### src/rtl/readout_pkg.sv
// Shared readout definitions: fill header field layout, burst address width, sequencer states.
// Latency: n/a (types and constants only).
// Backpressure: n/a.
// The fill header layout is shared with the write controller, so field positions live only here.
package readout_pkg;

    localparam int HDR_W        = 128;
    localparam int DATA_W       = 128;
    localparam int BURST_ADDR_W = 23;

    // Fill header word: [22:0] start burst address, [38:23] burst count, [127:39] metadata.
    localparam int ADDR_LSB = 0;
    localparam int ADDR_MSB = 22;
    localparam int CNT_LSB  = 23;
    localparam int CNT_MSB  = 38;

    // Wide enough to hold the default 1024-cycle timeout limit.
    localparam int TO_CNT_W = 11;

    typedef enum logic [2:0] {
        ST_IDLE     = 3'd0,
        ST_POP      = 3'd1,
        ST_HDR_OUT  = 3'd2,
        ST_REQ      = 3'd3,
        ST_WAIT     = 3'd4,
        ST_DATA_OUT = 3'd5,
        ST_DONE     = 3'd6
    } state_t;

endpackage

### src/rtl/fill_readout_control_if.sv
// Readout link: 128-bit words with a last marker, valid/ready handshake.
// Latency: n/a (wires only).
// Backpressure: producer holds data/valid/last while out_ready is low.
// Ports: master = producer (data, valid, last out; ready in); slave = consumer.
interface fill_readout_control_if;
    import readout_pkg::*;

    logic [DATA_W-1:0] out_data;
    logic              out_valid;
    logic              out_last;
    logic              out_ready;

    modport master (output out_data, output out_valid, output out_last, input out_ready);
    modport slave  (input out_data, input out_valid, input out_last, output out_ready);

endinterface

### src/rtl/fill_readout_control.sv
// Pops one fill header, fetches its bursts one at a time from DDR3 and streams header + bursts out.
// Latency: header valid 2 cycles after a non-empty FIFO is seen in IDLE; burst valid 1 cycle after rdy.
// Backpressure: out_ready low holds the current word; only one DDR3 request is ever outstanding.
// Ports: clk/reset_n; acq_enabled gate; FWFT header FIFO read side; DDR3 single-burst read port;
//        rd_link readout stream; fill_done pulse, sticky timeout_err, busy.
module fill_readout_control
    import readout_pkg::*;
#(
    parameter int TIMEOUT_CYC = 1024,
    parameter int CNT_W       = 16
) (
    input  logic                    clk,
    input  logic                    reset_n,
    input  logic                    acq_enabled,
    input  logic                    fill_header_fifo_empty,
    output logic                    fill_header_fifo_rd_en,
    input  logic [HDR_W-1:0]        fill_header_fifo_out,
    output logic [BURST_ADDR_W-1:0] ddr3_rd_burst_addr,
    output logic                    ddr3_rd_one_burst,
    input  logic                    ddr3_one_burst_rdy,
    input  logic [DATA_W-1:0]       ddr3_one_burst_data,
    fill_readout_control_if.master  rd_link,
    output logic                    fill_done,
    output logic                    timeout_err,
    output logic                    busy
);

    localparam logic [TO_CNT_W-1:0] TO_LIMIT = TO_CNT_W'(TIMEOUT_CYC);

    state_t              state_q;
    state_t              state_d;
    logic [CNT_W-1:0]    remain_q;
    logic [TO_CNT_W-1:0] to_cnt_q;

    logic hdr_take;
    logic burst_take;
    logic beat_acc;
    logic to_fire;

    always_ff @(posedge clk or negedge reset_n) begin
        if (!reset_n) begin
            state_q <= ST_IDLE;
        end else begin
            state_q <= state_d;
        end
    end

    always_comb begin
        state_d    = state_q;
        hdr_take   = 1'b0;
        burst_take = 1'b0;
        beat_acc   = 1'b0;
        to_fire    = 1'b0;
        case (state_q)
            ST_IDLE: begin
                // acq_enabled is only looked at here, so a fill in progress always completes.
                if (!acq_enabled && !fill_header_fifo_empty) begin
                    hdr_take = 1'b1;
                    state_d  = ST_POP;
                end
            end
            ST_POP: begin
                state_d = ST_HDR_OUT;
            end
            ST_HDR_OUT: begin
                if (rd_link.out_ready) begin
                    state_d = (remain_q == '0) ? ST_DONE : ST_REQ;
                end
            end
            ST_REQ: begin
                state_d = ST_WAIT;
            end
            ST_WAIT: begin
                // A rdy in the same cycle the count hits the limit still wins.
                if (ddr3_one_burst_rdy) begin
                    burst_take = 1'b1;
                    state_d    = ST_DATA_OUT;
                end else if (to_cnt_q == TO_LIMIT) begin
                    to_fire = 1'b1;
                    state_d = ST_DONE;
                end
            end
            ST_DATA_OUT: begin
                if (rd_link.out_ready) begin
                    beat_acc = 1'b1;
                    state_d  = (remain_q == CNT_W'(1)) ? ST_DONE : ST_REQ;
                end
            end
            ST_DONE: begin
                state_d = ST_IDLE;
            end
            default: begin
                state_d = ST_IDLE;
            end
        endcase
    end

    // Every output is a flop; control strobes are decoded from the next state so they
    // line up with the state they belong to.
    always_ff @(posedge clk or negedge reset_n) begin
        if (!reset_n) begin
            fill_header_fifo_rd_en <= 1'b0;
            ddr3_rd_one_burst      <= 1'b0;
            ddr3_rd_burst_addr     <= '0;
            rd_link.out_data       <= '0;
            rd_link.out_valid      <= 1'b0;
            rd_link.out_last       <= 1'b0;
            fill_done              <= 1'b0;
            timeout_err            <= 1'b0;
            busy                   <= 1'b0;
            remain_q               <= '0;
            to_cnt_q               <= '0;
        end else begin
            fill_header_fifo_rd_en <= (state_d == ST_POP);
            ddr3_rd_one_burst      <= (state_d == ST_REQ);
            rd_link.out_valid      <= (state_d == ST_HDR_OUT) || (state_d == ST_DATA_OUT);
            rd_link.out_last       <= ((state_d == ST_HDR_OUT)  && (remain_q == '0)) ||
                                      ((state_d == ST_DATA_OUT) && (remain_q == CNT_W'(1)));
            fill_done              <= (state_d == ST_DONE);
            busy                   <= (state_d != ST_IDLE);

            // The output register doubles as the header holding register.
            if (hdr_take) begin
                ddr3_rd_burst_addr <= fill_header_fifo_out[ADDR_MSB:ADDR_LSB];
                remain_q           <= fill_header_fifo_out[CNT_LSB +: CNT_W];
                rd_link.out_data   <= fill_header_fifo_out;
            end

            if (burst_take) begin
                rd_link.out_data <= ddr3_one_burst_data;
            end

            // Address is 23 bits wide, so the increment wraps 0x7FFFFF -> 0 on its own.
            if (beat_acc) begin
                ddr3_rd_burst_addr <= ddr3_rd_burst_addr + BURST_ADDR_W'(1);
                remain_q           <= remain_q - CNT_W'(1);
            end

            // Counter reads k in the k-th cycle after the request pulse.
            if (state_q == ST_REQ) begin
                to_cnt_q <= TO_CNT_W'(1);
            end else if (state_q == ST_WAIT) begin
                to_cnt_q <= to_cnt_q + TO_CNT_W'(1);
            end

            if (to_fire) begin
                timeout_err <= 1'b1;
            end
        end
    end

endmodule

### src/flat_wrapper.sv
// flat-port wrapper written by rule: the top's interface ports become plain ports
module fill_readout_control_flat import readout_pkg::*;
#(
    parameter int TIMEOUT_CYC = 1024,
    parameter int CNT_W       = 16
)
  (clk, reset_n, acq_enabled, fill_header_fifo_empty, fill_header_fifo_rd_en, fill_header_fifo_out, ddr3_rd_burst_addr, ddr3_rd_one_burst, ddr3_one_burst_rdy, ddr3_one_burst_data, fill_done, timeout_err, busy, rd_link_out_data, rd_link_out_valid, rd_link_out_last, rd_link_out_ready);
  fill_readout_control_if rd_link_i ();
  input  logic clk;
  input  logic reset_n;
  input  logic acq_enabled;
  input  logic fill_header_fifo_empty;
  output logic fill_header_fifo_rd_en;
  input  logic [HDR_W-1:0] fill_header_fifo_out;
  output logic [BURST_ADDR_W-1:0] ddr3_rd_burst_addr;
  output logic ddr3_rd_one_burst;
  input  logic ddr3_one_burst_rdy;
  input  logic [DATA_W-1:0] ddr3_one_burst_data;
  output logic fill_done;
  output logic timeout_err;
  output logic busy;
  output wire logic [$bits(rd_link_i.out_data)-1:0] rd_link_out_data;
  output wire logic [$bits(rd_link_i.out_valid)-1:0] rd_link_out_valid;
  output wire logic [$bits(rd_link_i.out_last)-1:0] rd_link_out_last;
  input wire logic [$bits(rd_link_i.out_ready)-1:0] rd_link_out_ready;
  assign rd_link_out_data = rd_link_i.out_data;
  assign rd_link_out_valid = rd_link_i.out_valid;
  assign rd_link_out_last = rd_link_i.out_last;
  assign rd_link_i.out_ready = rd_link_out_ready;
  fill_readout_control #(.TIMEOUT_CYC(TIMEOUT_CYC), .CNT_W(CNT_W)) u_core (.clk(clk), .reset_n(reset_n), .acq_enabled(acq_enabled), .fill_header_fifo_empty(fill_header_fifo_empty), .fill_header_fifo_rd_en(fill_header_fifo_rd_en), .fill_header_fifo_out(fill_header_fifo_out), .ddr3_rd_burst_addr(ddr3_rd_burst_addr), .ddr3_rd_one_burst(ddr3_rd_one_burst), .ddr3_one_burst_rdy(ddr3_one_burst_rdy), .ddr3_one_burst_data(ddr3_one_burst_data), .rd_link(rd_link_i), .fill_done(fill_done), .timeout_err(timeout_err), .busy(busy));
endmodule
### config.mk
export PLATFORM = asap7
export DESIGN_NAME = fill_readout_control_flat
export DESIGN_NICKNAME = d
export VERILOG_FILES = /design/src/rtl/readout_pkg.sv /design/src/rtl/fill_readout_control_if.sv /design/src/rtl/fill_readout_control.sv /design/src/flat_wrapper.sv
export SDC_FILE = /design/constraint.sdc
export NUM_CORES = 1
export LEC_CHECK = 0
export ABC_AREA = 1
export BUFFER_PORTS_ARGS = -buffer_cell BUFx2_ASAP7_75t_R
export CAP_MARGIN = 0
export CELL_PAD_IN_SITES_DETAIL_PLACEMENT = 1
export CELL_PAD_IN_SITES_GLOBAL_PLACEMENT = 2
export CORE_MARGIN = 2
export CORE_UTILIZATION = 35
export CORNER = TC
export DETAILED_ROUTE_END_ITERATION = 10
export PLACE_DENSITY_LB_ADDON = 0.1
export REMOVE_ABC_BUFFERS = 1
export SYNTH_ARGS = -nofsm -noshare
export SYNTH_HDL_FRONTEND = slang
export SYNTH_SLANG_ARGS = --single-unit
### constraint.sdc
# times in ps, capacitances in fF
create_clock -name clk -period 440 [get_ports clk]
set_input_delay 110 -clock clk [delete_from_list [all_inputs] [get_ports clk]]
set_output_delay 110 -clock clk [all_outputs]
set_load 2 [all_outputs]
==> results.md, run 1 <==
* Status: finished, final reports clean
* Cell row count at 76
* Area Growth Syn to Fin at 29.97%
* FF+latch area at 71.27 µm²
* Max-Cap Viols at 0
* Final nets at 1,940
* CTS tree: built
* Clk_skew at 6.627 ps
* ANT nets after route at 0
* Root Driver: BUFx4
* Slew Limit Fails at 0
* Worst path bufs/invs at 2
* Post-CTS Setup Inserts at 0
* Lkg Pwr at 143.3 nW
* Critical path arrival at 487 ps
* Synthesis Warnings at 1
* Area of the multi-input gates at 65.41 µm²
* Initial DRC Count at 400
* Worst r2r path cells at 6
* First-pass GRT wire length at 7.580 mm
* Hold buffer count at CTS at 0
* Slew headroom at 36.08%
* Start of the worst register-to-register path: u_core.state_q[2]
* Hold WC Path Type: in -> async
* GR Overflow Total at 0
* Filler cells at 2,965
* CP Capture Type: flip-flop
* DIE AREA at 617.3 µm²
* Hold Slack at 25.87 ps
* Die height at 24.85 µm
* Synthesized area at 152.1 µm²
* Flops & latches, synth at 188
* Post-CTS sizing at 0
* RSZ-0062 raised after global routing: no
* Vias in the first global route at 12,070
* Endpoints failing hold at 0
* Initial Util at 35.65%
* CP startpoint kind: flip-flop
* Dpl ws at 69.62 ps
* Mapped Avg Cell Area at 0.1378 µm²
* CP top delay family: simple AND/OR/NAND/NOR gates
* Setup ws final at 37.77 ps
* Vias per Instance at 7.020
* Crit-path cells: INVx2, AND3x1, NAND2x2, BUFx10, OR2x2, AO32x1
* Seq/Total Area, Yosys at 46.86%
* Worst-Margin Slew at 204.6 ps
* CTS sink count at 188
* Total CTS buffers at 17
* Num ports at 420
* Count of input and output buffers at 419
* Maximum clock frequency at 2486 MHz
* Pin count of the biggest net entering global routing at 72
* All-Layer GR Usage at 10.08%
* Longest Clk Path Bufs at 2
* Core Box Area at 426.6 µm²
* Netlist cell types at 36
* Slowest CP cell: DFFASRHQNx1
* R2R Path End: u_core.rd_link.out_data[78]
* WL/cell at 2.857 µm
* Final Setup Violations at 0
* Mapped Cells at 1,104
* R2r setup slk at 38 ps
* Slowest stage delay, CP at 77 ps
* CP Data Required Time at 524 ps
* Final period utilization at 91.41%
* CP Class: reg -> reg
* Share of layout cells above drive strength 1 at 38.02%
* CTS H-tree lvls at 4
* Final HPWL DP at 4.059 mm
* Global placement routability congestion at 0.5648
* Clock Latency Late Sink at 93 ps
* Diode count at 0
* PD cells at 13,710 nW/µm²
* DR pass1 iterations at 6
* Critical Path Fanout Max at 71
* Worst-path clk slew at 17 ps
* Die Span X at 24.85 µm
* Min Tclk post-route at 402.2 ps
* Maximum VDD drop at 3724 µV
* Routed via count at 12,940
* DRT Wirelength at 5.266 mm
* DRC at 0
per-stage QoR:
stage	TNS, ps	instances	instance area [µm²]	util [%]	power [mW]
global route	0	1843	197.7	46.34	2.827
detailed placement	0	1811	192.2	45.04	2.305
finish	0	1843	197.7	46.34	2.710
floorplan	-18560	1217	154.4	-	1.875
global placement	0	1811	192.2	45.04	2.297
CTS	0	1843	197.7	46.34	2.738
state kept, by name, summed over array words and instances, names as in the netlist:
signal,count
u_core.busy,1
u_core.remain_q,16
u_core.fill_header_fifo_rd_en,1
u_core.fill_done,1
u_core.rd_link.out_last,1
u_core.state_q,3
u_core.rd_link.out_valid,1
u_core.timeout_err,1
u_core.rd_link.out_data,128
u_core.ddr3_rd_one_burst,1
u_core.ddr3_rd_burst_addr,23
u_core.to_cnt_q,11
cell families (layout without fill, tap and decap cells):
group / Yosys count / after routing / share of synthesized area [%]
buffers and inverters: 288 / 688 / 10.11
xor gates and xnor gates: 15 / 15 / 1.582
AOI/OAI and AO/OA: 329 / 329 / 23.82
other: 1 / 188 / 0.02876
DFF: 188 / 188 / 46.86
and+or+nand+nor: 283 / 283 / 17.60
cell type report:
cell class / count / share of cell area, %
clock buffers: 30 / 2.707
clock inverters: 2 / 0.08851
inverters: 214 / 4.787
multi-input cells: 627 / 33.09
flip-flops and latches: 188 / 36.05
well taps: 152 / 2.242
tie cells: 188 / 4.160
repair buffers: 442 / 16.88
report_power, final:
part	leakage (nW)	switching (mW)	internal [mW]
sequential	31.7	0.117	0.821
combinational	104	0.728	0.611
clock	7.93	0.188	0.246
total	143	1.03	1.68
synthesized netlist by cell type (all sizes together):
library cell    n  share of area [%]
AND3           26                1.5
AOI22           1              0.096
AO221          51                4.9
AO22            4               0.35
DFFASRHQN     188                 47
NOR2           45                2.7
INV           214                6.2
NAND3           9                1.0
OAI22           5               0.48
BUF            74                3.9
NAND2          50                3.0
AO32           94                7.2
OA211           2               0.15
XOR2           15                1.6
OR4             1              0.067
NOR3            6               0.72
AND4            8               0.54
AOI211          1               0.12
AND2           45                2.6
OAI21          18                1.4
AOI21          17                1.3
OA21            3               0.20
OR2            89                5.1
TIEHI           1              0.029
AO21          133                7.6
OR3             4               0.23
cell usage in the layout (no fill, tap or decap), types with 18 or more instances in the layout:
cell / count
AO21x1: 133
AND3x1: 26
NAND2x1: 46
BUFx2: 422
NOR2x1: 41
OR2x2: 89
AO32x1: 94
INVx1: 209
AO221x1: 51
AND2x2: 44
BUFx10: 21
TIEHIx1: 188
DFFASRHQNx1: 188
OAI21x1: 18
worst reg2reg max path, delay by kind of cell (launching register included):
family | cells | stage delay, ps
AOI/OAI and AO/OA | 1 | 30
buffers and inverters | 2 | 83
DFF | 1 | 77
and+or+nand+nor | 3 | 205
worst max-delay path by stage:
stage | slack, ps | from | end | cells after the start
CTS | 67 | u_core.state_q[2] | u_core.rd_link.out_data[109] | 6
floorplan | -292 | ddr3_one_burst_rdy | u_core.rd_link.out_last | 6
finish | 38 | u_core.state_q[2] | u_core.rd_link.out_data[78] | 6
global route | 28 | u_core.state_q[2] | u_core.rd_link.out_data[89] | 6
global placement | 71 | u_core.state_q[2] | u_core.rd_link.out_data[71] | 6
detailed placement | 70 | u_core.state_q[2] | u_core.rd_link.out_data[40] | 6
per-layer routing:
metal	wire length [µm]	part of all wire [%]	global-route usage (%)
M2	1786	34	20.11
M3	2251	43	17.95
M4	703	13	6.201
M5	524	10	6.015
M6	0	0	0
M7	0	0	0
(Power assumes the default switching activity.)
==> run 2, diff against run 1 <==
==> constraint.sdc (replaced) <==
# times in ps, capacitances in fF
create_clock -name clk -period 440 [get_ports clk]
set_input_delay 22 -clock clk [delete_from_list [all_inputs] [get_ports clk]]
set_output_delay 22 -clock clk [all_outputs]
set_load 2 [all_outputs]
==> run 2 against run 1 <==
- the run now ends with max-slew violations, negative setup slack unresolved
- core utilization rose by 13 points
- cell area grew 29%
- via count rose by 35%
- worst hold slack got worse by 17 ps
- worst setup slack worse by 97 ps
- sequential share of layout area down 8.0 points
- largest power group unchanged
==> results.md, run 2 (synthesized netlist as in run 1, its figures left out) <==
* Status: complete, but fails checks (was finished, final reports clean)
* Failing checks: max-slew violations, negative setup slack
* Total CTS buffers at 17 (unchanged)
* Num ports at 420 (unchanged)
* Final HPWL DP at 4.035 mm (was 4.059 mm)
* DIE AREA at 617.3 µm² (unchanged)
* Initial DRC Count at 517 (was 400)
* WL/cell at 2.706 µm (was 2.857 µm)
* Die height at 24.85 µm (unchanged)
* TNS Setup at -3879 ps (was 0 ps)
* Count of input and output buffers at 419 (unchanged)
* Worst-path clk slew at 17 ps (about the same)
* Setup ws final at -58.77 ps (was 37.77 ps)
* Most frequent cells in the layout: BUFx2 (1,209), INVx1 (209), DFFASRHQNx1 (188), TIEHIx1 (188), AO21x1 (133) (was BUFx2 (422), INVx1 (209), DFFASRHQNx1 (188), TIEHIx1 (188), AO21x1 (133))
* Core Box Area at 426.6 µm² (unchanged)
* Routed via count at 17,510 (was 12,940)
* Final Setup Violations at 122 (was 0)
* Filler cells at 3,550 (was 2,965)
* Root Driver: BUFx4 (unchanged)
* First-pass GRT wire length at 8.398 mm (was 7.580 mm)
* Slowest stage delay, CP at 84 ps (was 77 ps)
* Hold Slack at 8.930 ps (was 25.87 ps)
* Clock Latency Late Sink at 92 ps (was 93 ps)
* Pin count of the biggest net entering global routing at 140 (was 72)
* Largest Register: u_core.rd_link.out_data (unchanged)
* Slowest CP cell: DFFASRHQNx1 (unchanged)
* Worst r2r path cells at 8 (was 6)
* Hold WC Path Type: in -> reg (was in -> async)
* Global placement routability congestion at 0.5576 (was 0.5648)
* Initial Util at 35.65% (unchanged)
* R2R Path End: u_core.rd_link.out_data[60] (was u_core.rd_link.out_data[78])
* Number of flip-flops in the largest register at 128 (unchanged)
* Biggest regs: u_core.rd_link.out_data x128, u_core.ddr3_rd_burst_addr x23, u_core.remain_q x16 (unchanged)
* Min Tclk post-route at 498.8 ps (was 402.2 ps)
* R2r setup slk at -59 ps (was 38 ps)
* CP Class: reg -> reg (unchanged)
* Crit-path cells: AND2x2, NAND2x1, NOR2x2, BUFx10, AO21x1, BUFx2, AO32x1, BUFx2 (was INVx2, AND3x1, NAND2x2, BUFx10, OR2x2, AO32x1)
* Start of the worst register-to-register path: u_core.state_q[0] (was u_core.state_q[2])
* End of the worst hold path: u_core.ddr3_rd_burst_addr[0]
* CP startpoint kind: flip-flop (unchanged)
* Min-Delay Path Depth at 5
* CTS tree: built (unchanged)
* Total power at 3.156 mW (was 2.710 mW)
* All-Layer GR Usage at 11.06% (was 10.08%)
* Vias in the first global route at 14,000 (was 12,070)
* Maximum VDD drop at 3829 µV (was 3724 µV)
* Longest Clk Path Bufs at 2 (unchanged)
* Die Span X at 24.85 µm (unchanged)
* Worst-Margin Slew at 462.6 ps (was 204.6 ps)
* Max-Cap Viols at 0 (unchanged)
* Lkg Pwr at 202.2 nW (was 143.3 nW)
* Slew Limit Fails at 107 (was 0)
* DR pass1 iterations at 4 (was 6)
* Area Growth Syn to Fin at 67.11% (was 29.97%)
* PD cells at 12,420 nW/µm² (was 13,710 nW/µm²)
* GR Overflow Total at 0 (unchanged)
* Slew headroom at -44.55% (was 36.08%)
* Maximum clock frequency at 2005 MHz (was 2486 MHz)
* DRC at 0 (unchanged)
* Share of layout cells above drive strength 1 at 57.59% (was 38.02%)
* Cell mode on critical path: BUFx2
* Diode count at 0 (unchanged)
* DRT Wirelength at 7.097 mm (was 5.266 mm)
* Cell row count at 76 (unchanged)
* Final nets at 2,721 (was 1,940)
* Critical path arrival at 584 ps (was 487 ps)
* CTS sink count at 188 (unchanged)
* Final period utilization at 113.4% (was 91.41%)
* CP Data Required Time at 526 ps (was 524 ps)
* Clk_skew at 5.419 ps (was 6.627 ps)
* Critical Path Fanout Max at 139 (was 71)
* Endpoints failing hold at 0 (unchanged)
* Most common cell after layout, fill and taps aside: BUFx2 (unchanged)
* Worst hold start: fill_header_fifo_out[0]
* CTS H-tree lvls at 4 (unchanged)
* Vias per Instance at 6.676 (was 7.020)
* ANT nets after route at 0 (unchanged)
* CP Capture Type: flip-flop (unchanged)
## run 2: worst max path at each step
stage | start | to | slack, ps | depth (start not counted)
floorplan | u_core.state_q[2] | u_core.rd_link.out_last | -277 | 7
CTS | u_core.state_q[2] | u_core.remain_q[4] | 60 | 7
global route | u_core.state_q[0] | u_core.rd_link.out_data[123] | -41 | 8
detailed placement | u_core.state_q[2] | u_core.remain_q[4] | 66 | 7
global placement | u_core.state_q[0] | u_core.remain_q[0] | 74 | 7
finish | u_core.state_q[0] | u_core.rd_link.out_data[60] | -59 | 8
## run 2: final cells by class
type | count | area [µm²] | area share, %
clock inverters | 4 | 0.3208 | 0.1262
flip-flops and latches | 188 | 71.27 | 28.04
well taps | 152 | 4.432 | 1.744
multi-input cells | 627 | 65.41 | 25.73
inverters | 214 | 9.462 | 3.723
clock buffers | 27 | 4.695 | 1.847
repair buffers | 1223 | 90.37 | 35.55
tie cells | 188 | 8.223 | 3.235
## run 2: through the flow
step	cells	setup WS [ps]	utilization, %	cell area, µm²
floorplan	1217	-277.0	-	154.4
global placement	1804	74.07	44.83	191.2
detailed placement	1804	66.34	44.83	191.2
CTS	2204	59.98	52.33	223.3
global route	2623	-41.03	59.58	254.2
finish	2623	-58.77	59.58	254.2
## run 2: metal layers
metal  up-vias  routed length [µm]  GRT usage, %
M6           0                   1             0
M2        9522                2237         21.83
M5           4                 499         6.220
M4         340                 858         5.902
M3        1396                3500         20.85
M7           -                   0             0
M1        6248                   -             -
## run 2: timing repair
| action | CTS | global route |
|---|---|---|
| setup buffers | 0 | 0 |
| endpoints found under the hold margin | 239 | 175 |
| endpoints found under the setup margin | 0 | 0 |
| hold buffers | 369 | 418 |
## run 2: power by group
| part | internal (mW) | switching [mW] | total [mW] |
|---|---|---|---|
| clock network | 0.218 | 0.193 | 0.411 |
| logic | 0.897 | 0.894 | 1.79 |
| registers | 0.821 | 0.132 | 0.953 |
## run 2: worst max-delay path: cells and delay by family (launching register included)
family | cells | cell delay, ps
AOI/OAI and AO/OA | 2 | 107
DFF | 1 | 84
and+or+nand+nor | 3 | 82
buffers and inverters | 3 | 77
==> run 3, diff against run 2 <==
Settings changed: REMOVE_ABC_BUFFERS 1 to unset.
==> run 3 against run 2 <==
- the flow finishes with violations (negative setup slack)
- clock power up 4.9%
- core utilization down 1.8 points
- via count down 4.8%
- cell area down 3.0%
- sequential cell count unchanged
- worst setup slack better by 55 ps
- non-clock buffer count down 107
- critical path type unchanged
- total power down 0.24%
- wire length down 5.5%
- clock skew up 1.5 ps
- largest power group unchanged
==> results.md, run 3 (synthesized netlist as in run 1, its figures left out) <==
* Status: complete, but fails checks (unchanged)
* Failing checks: negative setup slack (was max-slew violations, negative setup slack)
* CTS H-tree lvls at 4 (unchanged)
* Slew headroom at 11.96% (was -44.55%)
* Num ports at 420 (unchanged)
* Clk_skew at 6.909 ps (was 5.419 ps)
* Root Driver: BUFx4 (unchanged)
* Post-route cell area at 246.6 µm² (was 254.2 µm²)
* Slowest CP cell: DFFASRHQNx1 (unchanged)
* Reg power frac at 30.0% (was 30.2%)
* CP top delay family: simple AND/OR/NAND/NOR gates (was compound AO/OA/AOI/OAI gates)
* Cell row count at 76 (unchanged)
* Post-CTS sizing at 0
* TNS Setup at -4.596 ps (was -3879 ps)
* Sw frac at 38.04% (was 38.64%)
* Final HPWL DP at 4.165 mm (was 4.035 mm)
* CP Data Required Time at 522 ps (was 526 ps)
* CTS tree: built (unchanged)
* First-pass GRT wire length at 8.421 mm (was 8.398 mm)
* Count of input and output buffers at 419 (unchanged)
* Final Setup Violations at 3 (was 122)
* Lkg Pwr at 191.8 nW (was 202.2 nW)
* Worst hold start: fill_header_fifo_out[31] (was fill_header_fifo_out[0])
* DIE AREA at 617.3 µm² (unchanged)
* PD cells at 12,770 nW/µm² (was 12,420 nW/µm²)
* CP Capture Type: flip-flop (unchanged)
* Slew Limit Fails at 0 (was 107)
* Start of the worst register-to-register path: u_core.state_q[2] (was u_core.state_q[0])
* Cell area after placement at 191.2 µm² (unchanged)
* Most common cell after layout, fill and taps aside: BUFx2 (unchanged)
* DRC at 0 (unchanged)
* CTS sink count at 188 (unchanged)
* Global placement routability congestion at 0.5654 (was 0.5576)
* Critical Path Fanout Max at 132 (was 139)
* Hold WC Path Type: in -> reg (unchanged)
* Crit-path cells: INVx2, AND3x1, NAND2x2, BUFx10, OR2x2, AO32x1, BUFx2 (was AND2x2, NAND2x1, NOR2x2, BUFx10, AO21x1, BUFx2, AO32x1, BUFx2)
* Area Growth Syn to Fin at 62.13% (was 67.11%)
* Total power at 3.148 mW (was 3.156 mW)
* Switching Power at 1.198 mW (was 1.219 mW)
* All-Layer GR Usage at 10.98% (was 11.06%)
* Routed via count at 16,680 (was 17,510)
* Worst setup startpoint: u_core.state_q[2] (was u_core.state_q[0])
* Initial DRC Count at 449 (was 517)
* End of the worst hold path: u_core.remain_q[8] (was u_core.ddr3_rd_burst_addr[0])
* Worst r2r path cells at 7 (was 8)
* Final nets at 2,614 (was 2,721)
* CP Class: reg -> reg (unchanged)
* Clock Latency Late Sink at 91 ps (was 92 ps)
* Die Span X at 24.85 µm (unchanged)
* WL/cell at 2.663 µm (was 2.706 µm)
* Post-CTS Setup Inserts at 0 (unchanged)
* Die height at 24.85 µm (unchanged)
* Dpl ws at 72.33 ps (was 66.34 ps)
* Slowest stage delay, CP at 77 ps (was 84 ps)
* Gate power share at 56.3% (was 56.8%)
* Clock power share at 13.7% (was 13.0%)
* Number of flip-flops in the largest register at 128 (unchanged)
* Vias per Instance at 6.626 (was 6.676)
* Maximum clock frequency at 2255 MHz (was 2005 MHz)
* Total CTS buffers at 17 (unchanged)
* RSZ-0062 raised after global routing: no
* Vias in the first global route at 13,950 (was 14,000)
* Final period utilization at 100.8% (was 113.4%)
* Initial Util at 35.65% (unchanged)
* Diode count at 0 (unchanged)
* Worst-Margin Slew at 281.7 ps (was 462.6 ps)
* Setup ws final at -3.526 ps (was -58.77 ps)
* Min Tclk post-route at 443.5 ps (was 498.8 ps)
* R2r setup slk at -4 ps (was -59 ps)
* Most frequent cells in the layout: BUFx2 (1,100), INVx1 (209), DFFASRHQNx1 (188), TIEHIx1 (188), AO21x1 (133) (was BUFx2 (1,209), INVx1 (209), DFFASRHQNx1 (188), TIEHIx1 (188), AO21x1 (133))
* Maximum VDD drop at 3720 µV (was 3829 µV)
* Largest Register: u_core.rd_link.out_data (unchanged)
* Biggest regs: u_core.rd_link.out_data x128, u_core.ddr3_rd_burst_addr x23, u_core.remain_q x16 (unchanged)
* Core Box Area at 426.6 µm² (unchanged)
* P_int at 1.950 mW (was 1.936 mW)
* DRT Wirelength at 6.704 mm (was 7.097 mm)
* Max-Cap Viols at 0 (unchanged)
* Worst path bufs/invs at 3 (unchanged)
* Min-Delay Path Depth at 5 (unchanged)
* Endpoints failing hold at 0 (unchanged)
* R2R Path End: u_core.rd_link.out_data[121] (was u_core.rd_link.out_data[60])
* Longest Clk Path Bufs at 2 (unchanged)
* DR pass1 iterations at 4 (unchanged)
* Worst-path clk slew at 21 ps (was 17 ps)
* CP startpoint kind: flip-flop (unchanged)
* GR Overflow Total at 0 (unchanged)
* Share of layout cells above drive strength 1 at 55.69% (was 57.59%)
* Pin count of the biggest net entering global routing at 133 (was 140)
* Critical path arrival at 525 ps (was 584 ps)
* ANT nets after route at 0 (unchanged)
* Hold Slack at 4.761 ps (was 8.930 ps)
-- run 3: power groups by stage --
stage	clock network [mW]	registers (mW)	logic (mW)
finish	0.431	0.945	1.77
global route	0.449	0.957	1.85
CTS	0.436	0.939	1.62
detailed placement	0	0.951	1.36
global placement	0	0.948	1.35
floorplan	0	0.934	0.957
-- run 3: worst max-delay path by stage --
| stage | to | slack, ps | depth (start not counted) |
|---|---|---|---|
| global route | u_core.rd_link.out_data[121] | 4 | 7 |
| global placement | u_core.ddr3_rd_burst_addr[10] | 79 | 7 |
| floorplan | u_core.remain_q[15] | 139 | 8 |
| finish | u_core.rd_link.out_data[121] | -4 | 7 |
| detailed placement | u_core.remain_q[11] | 72 | 8 |
| CTS | u_core.rd_link.out_data[127] | 49 | 7 |
-- run 3: area by class of cell --
| class | instances | area (µm²) |
|---|---|---|
| Inverter | 214 | 9.462 |
| Fill cell | 3503 | 180.0 |
| Tie cell | 188 | 8.223 |
| Clock buffer | 26 | 4.986 |
| Multi-Input combinational cell | 627 | 65.41 |
| Clock inverter | 6 | 0.7144 |
| Timing Repair Buffer | 1116 | 82.10 |
| Sequential cell | 188 | 71.27 |
| Tap cell | 152 | 4.432 |
-- run 3: repair_timing --
action                     in CTS  in global routing
hold buffers                  370                311
setup endpoints to repair       0                  0
hold endpoints to repair      207                156
-- run 3: metrics by stage --
step / cells / util (%)
6_report: 2517 / 57.80
3_3_place_gp: 1804 / 44.83
4_1_cts: 2206 / 52.49
5_1_grt: 2517 / 57.80
3_5_place_dp: 1804 / 44.83
2_1_floorplan: 1291 / -
-- run 3: routing by layer --
| layer | track usage (%) | share of wire (%) | wire [µm] | vias up |
|---|---|---|---|---|
| M3 | 21.65 | 50 | 3355 | 1302 |
| M6 | 0 | 0 | 0 | 0 |
| M7 | 0 | 0 | 0 | - |
| M2 | 22.02 | 32 | 2140 | 9038 |
| M5 | 4.919 | 5.5 | 370 | 4 |
| M4 | 5.497 | 13 | 838 | 299 |
| M1 | - | - | - | 6035 |
-- run 3: tightest hold or removal path, stage by stage --
cell	delay, ps
BUFx2	16
BUFx2	18
BUFx2	18
AO22x1	21
AO21x1	17
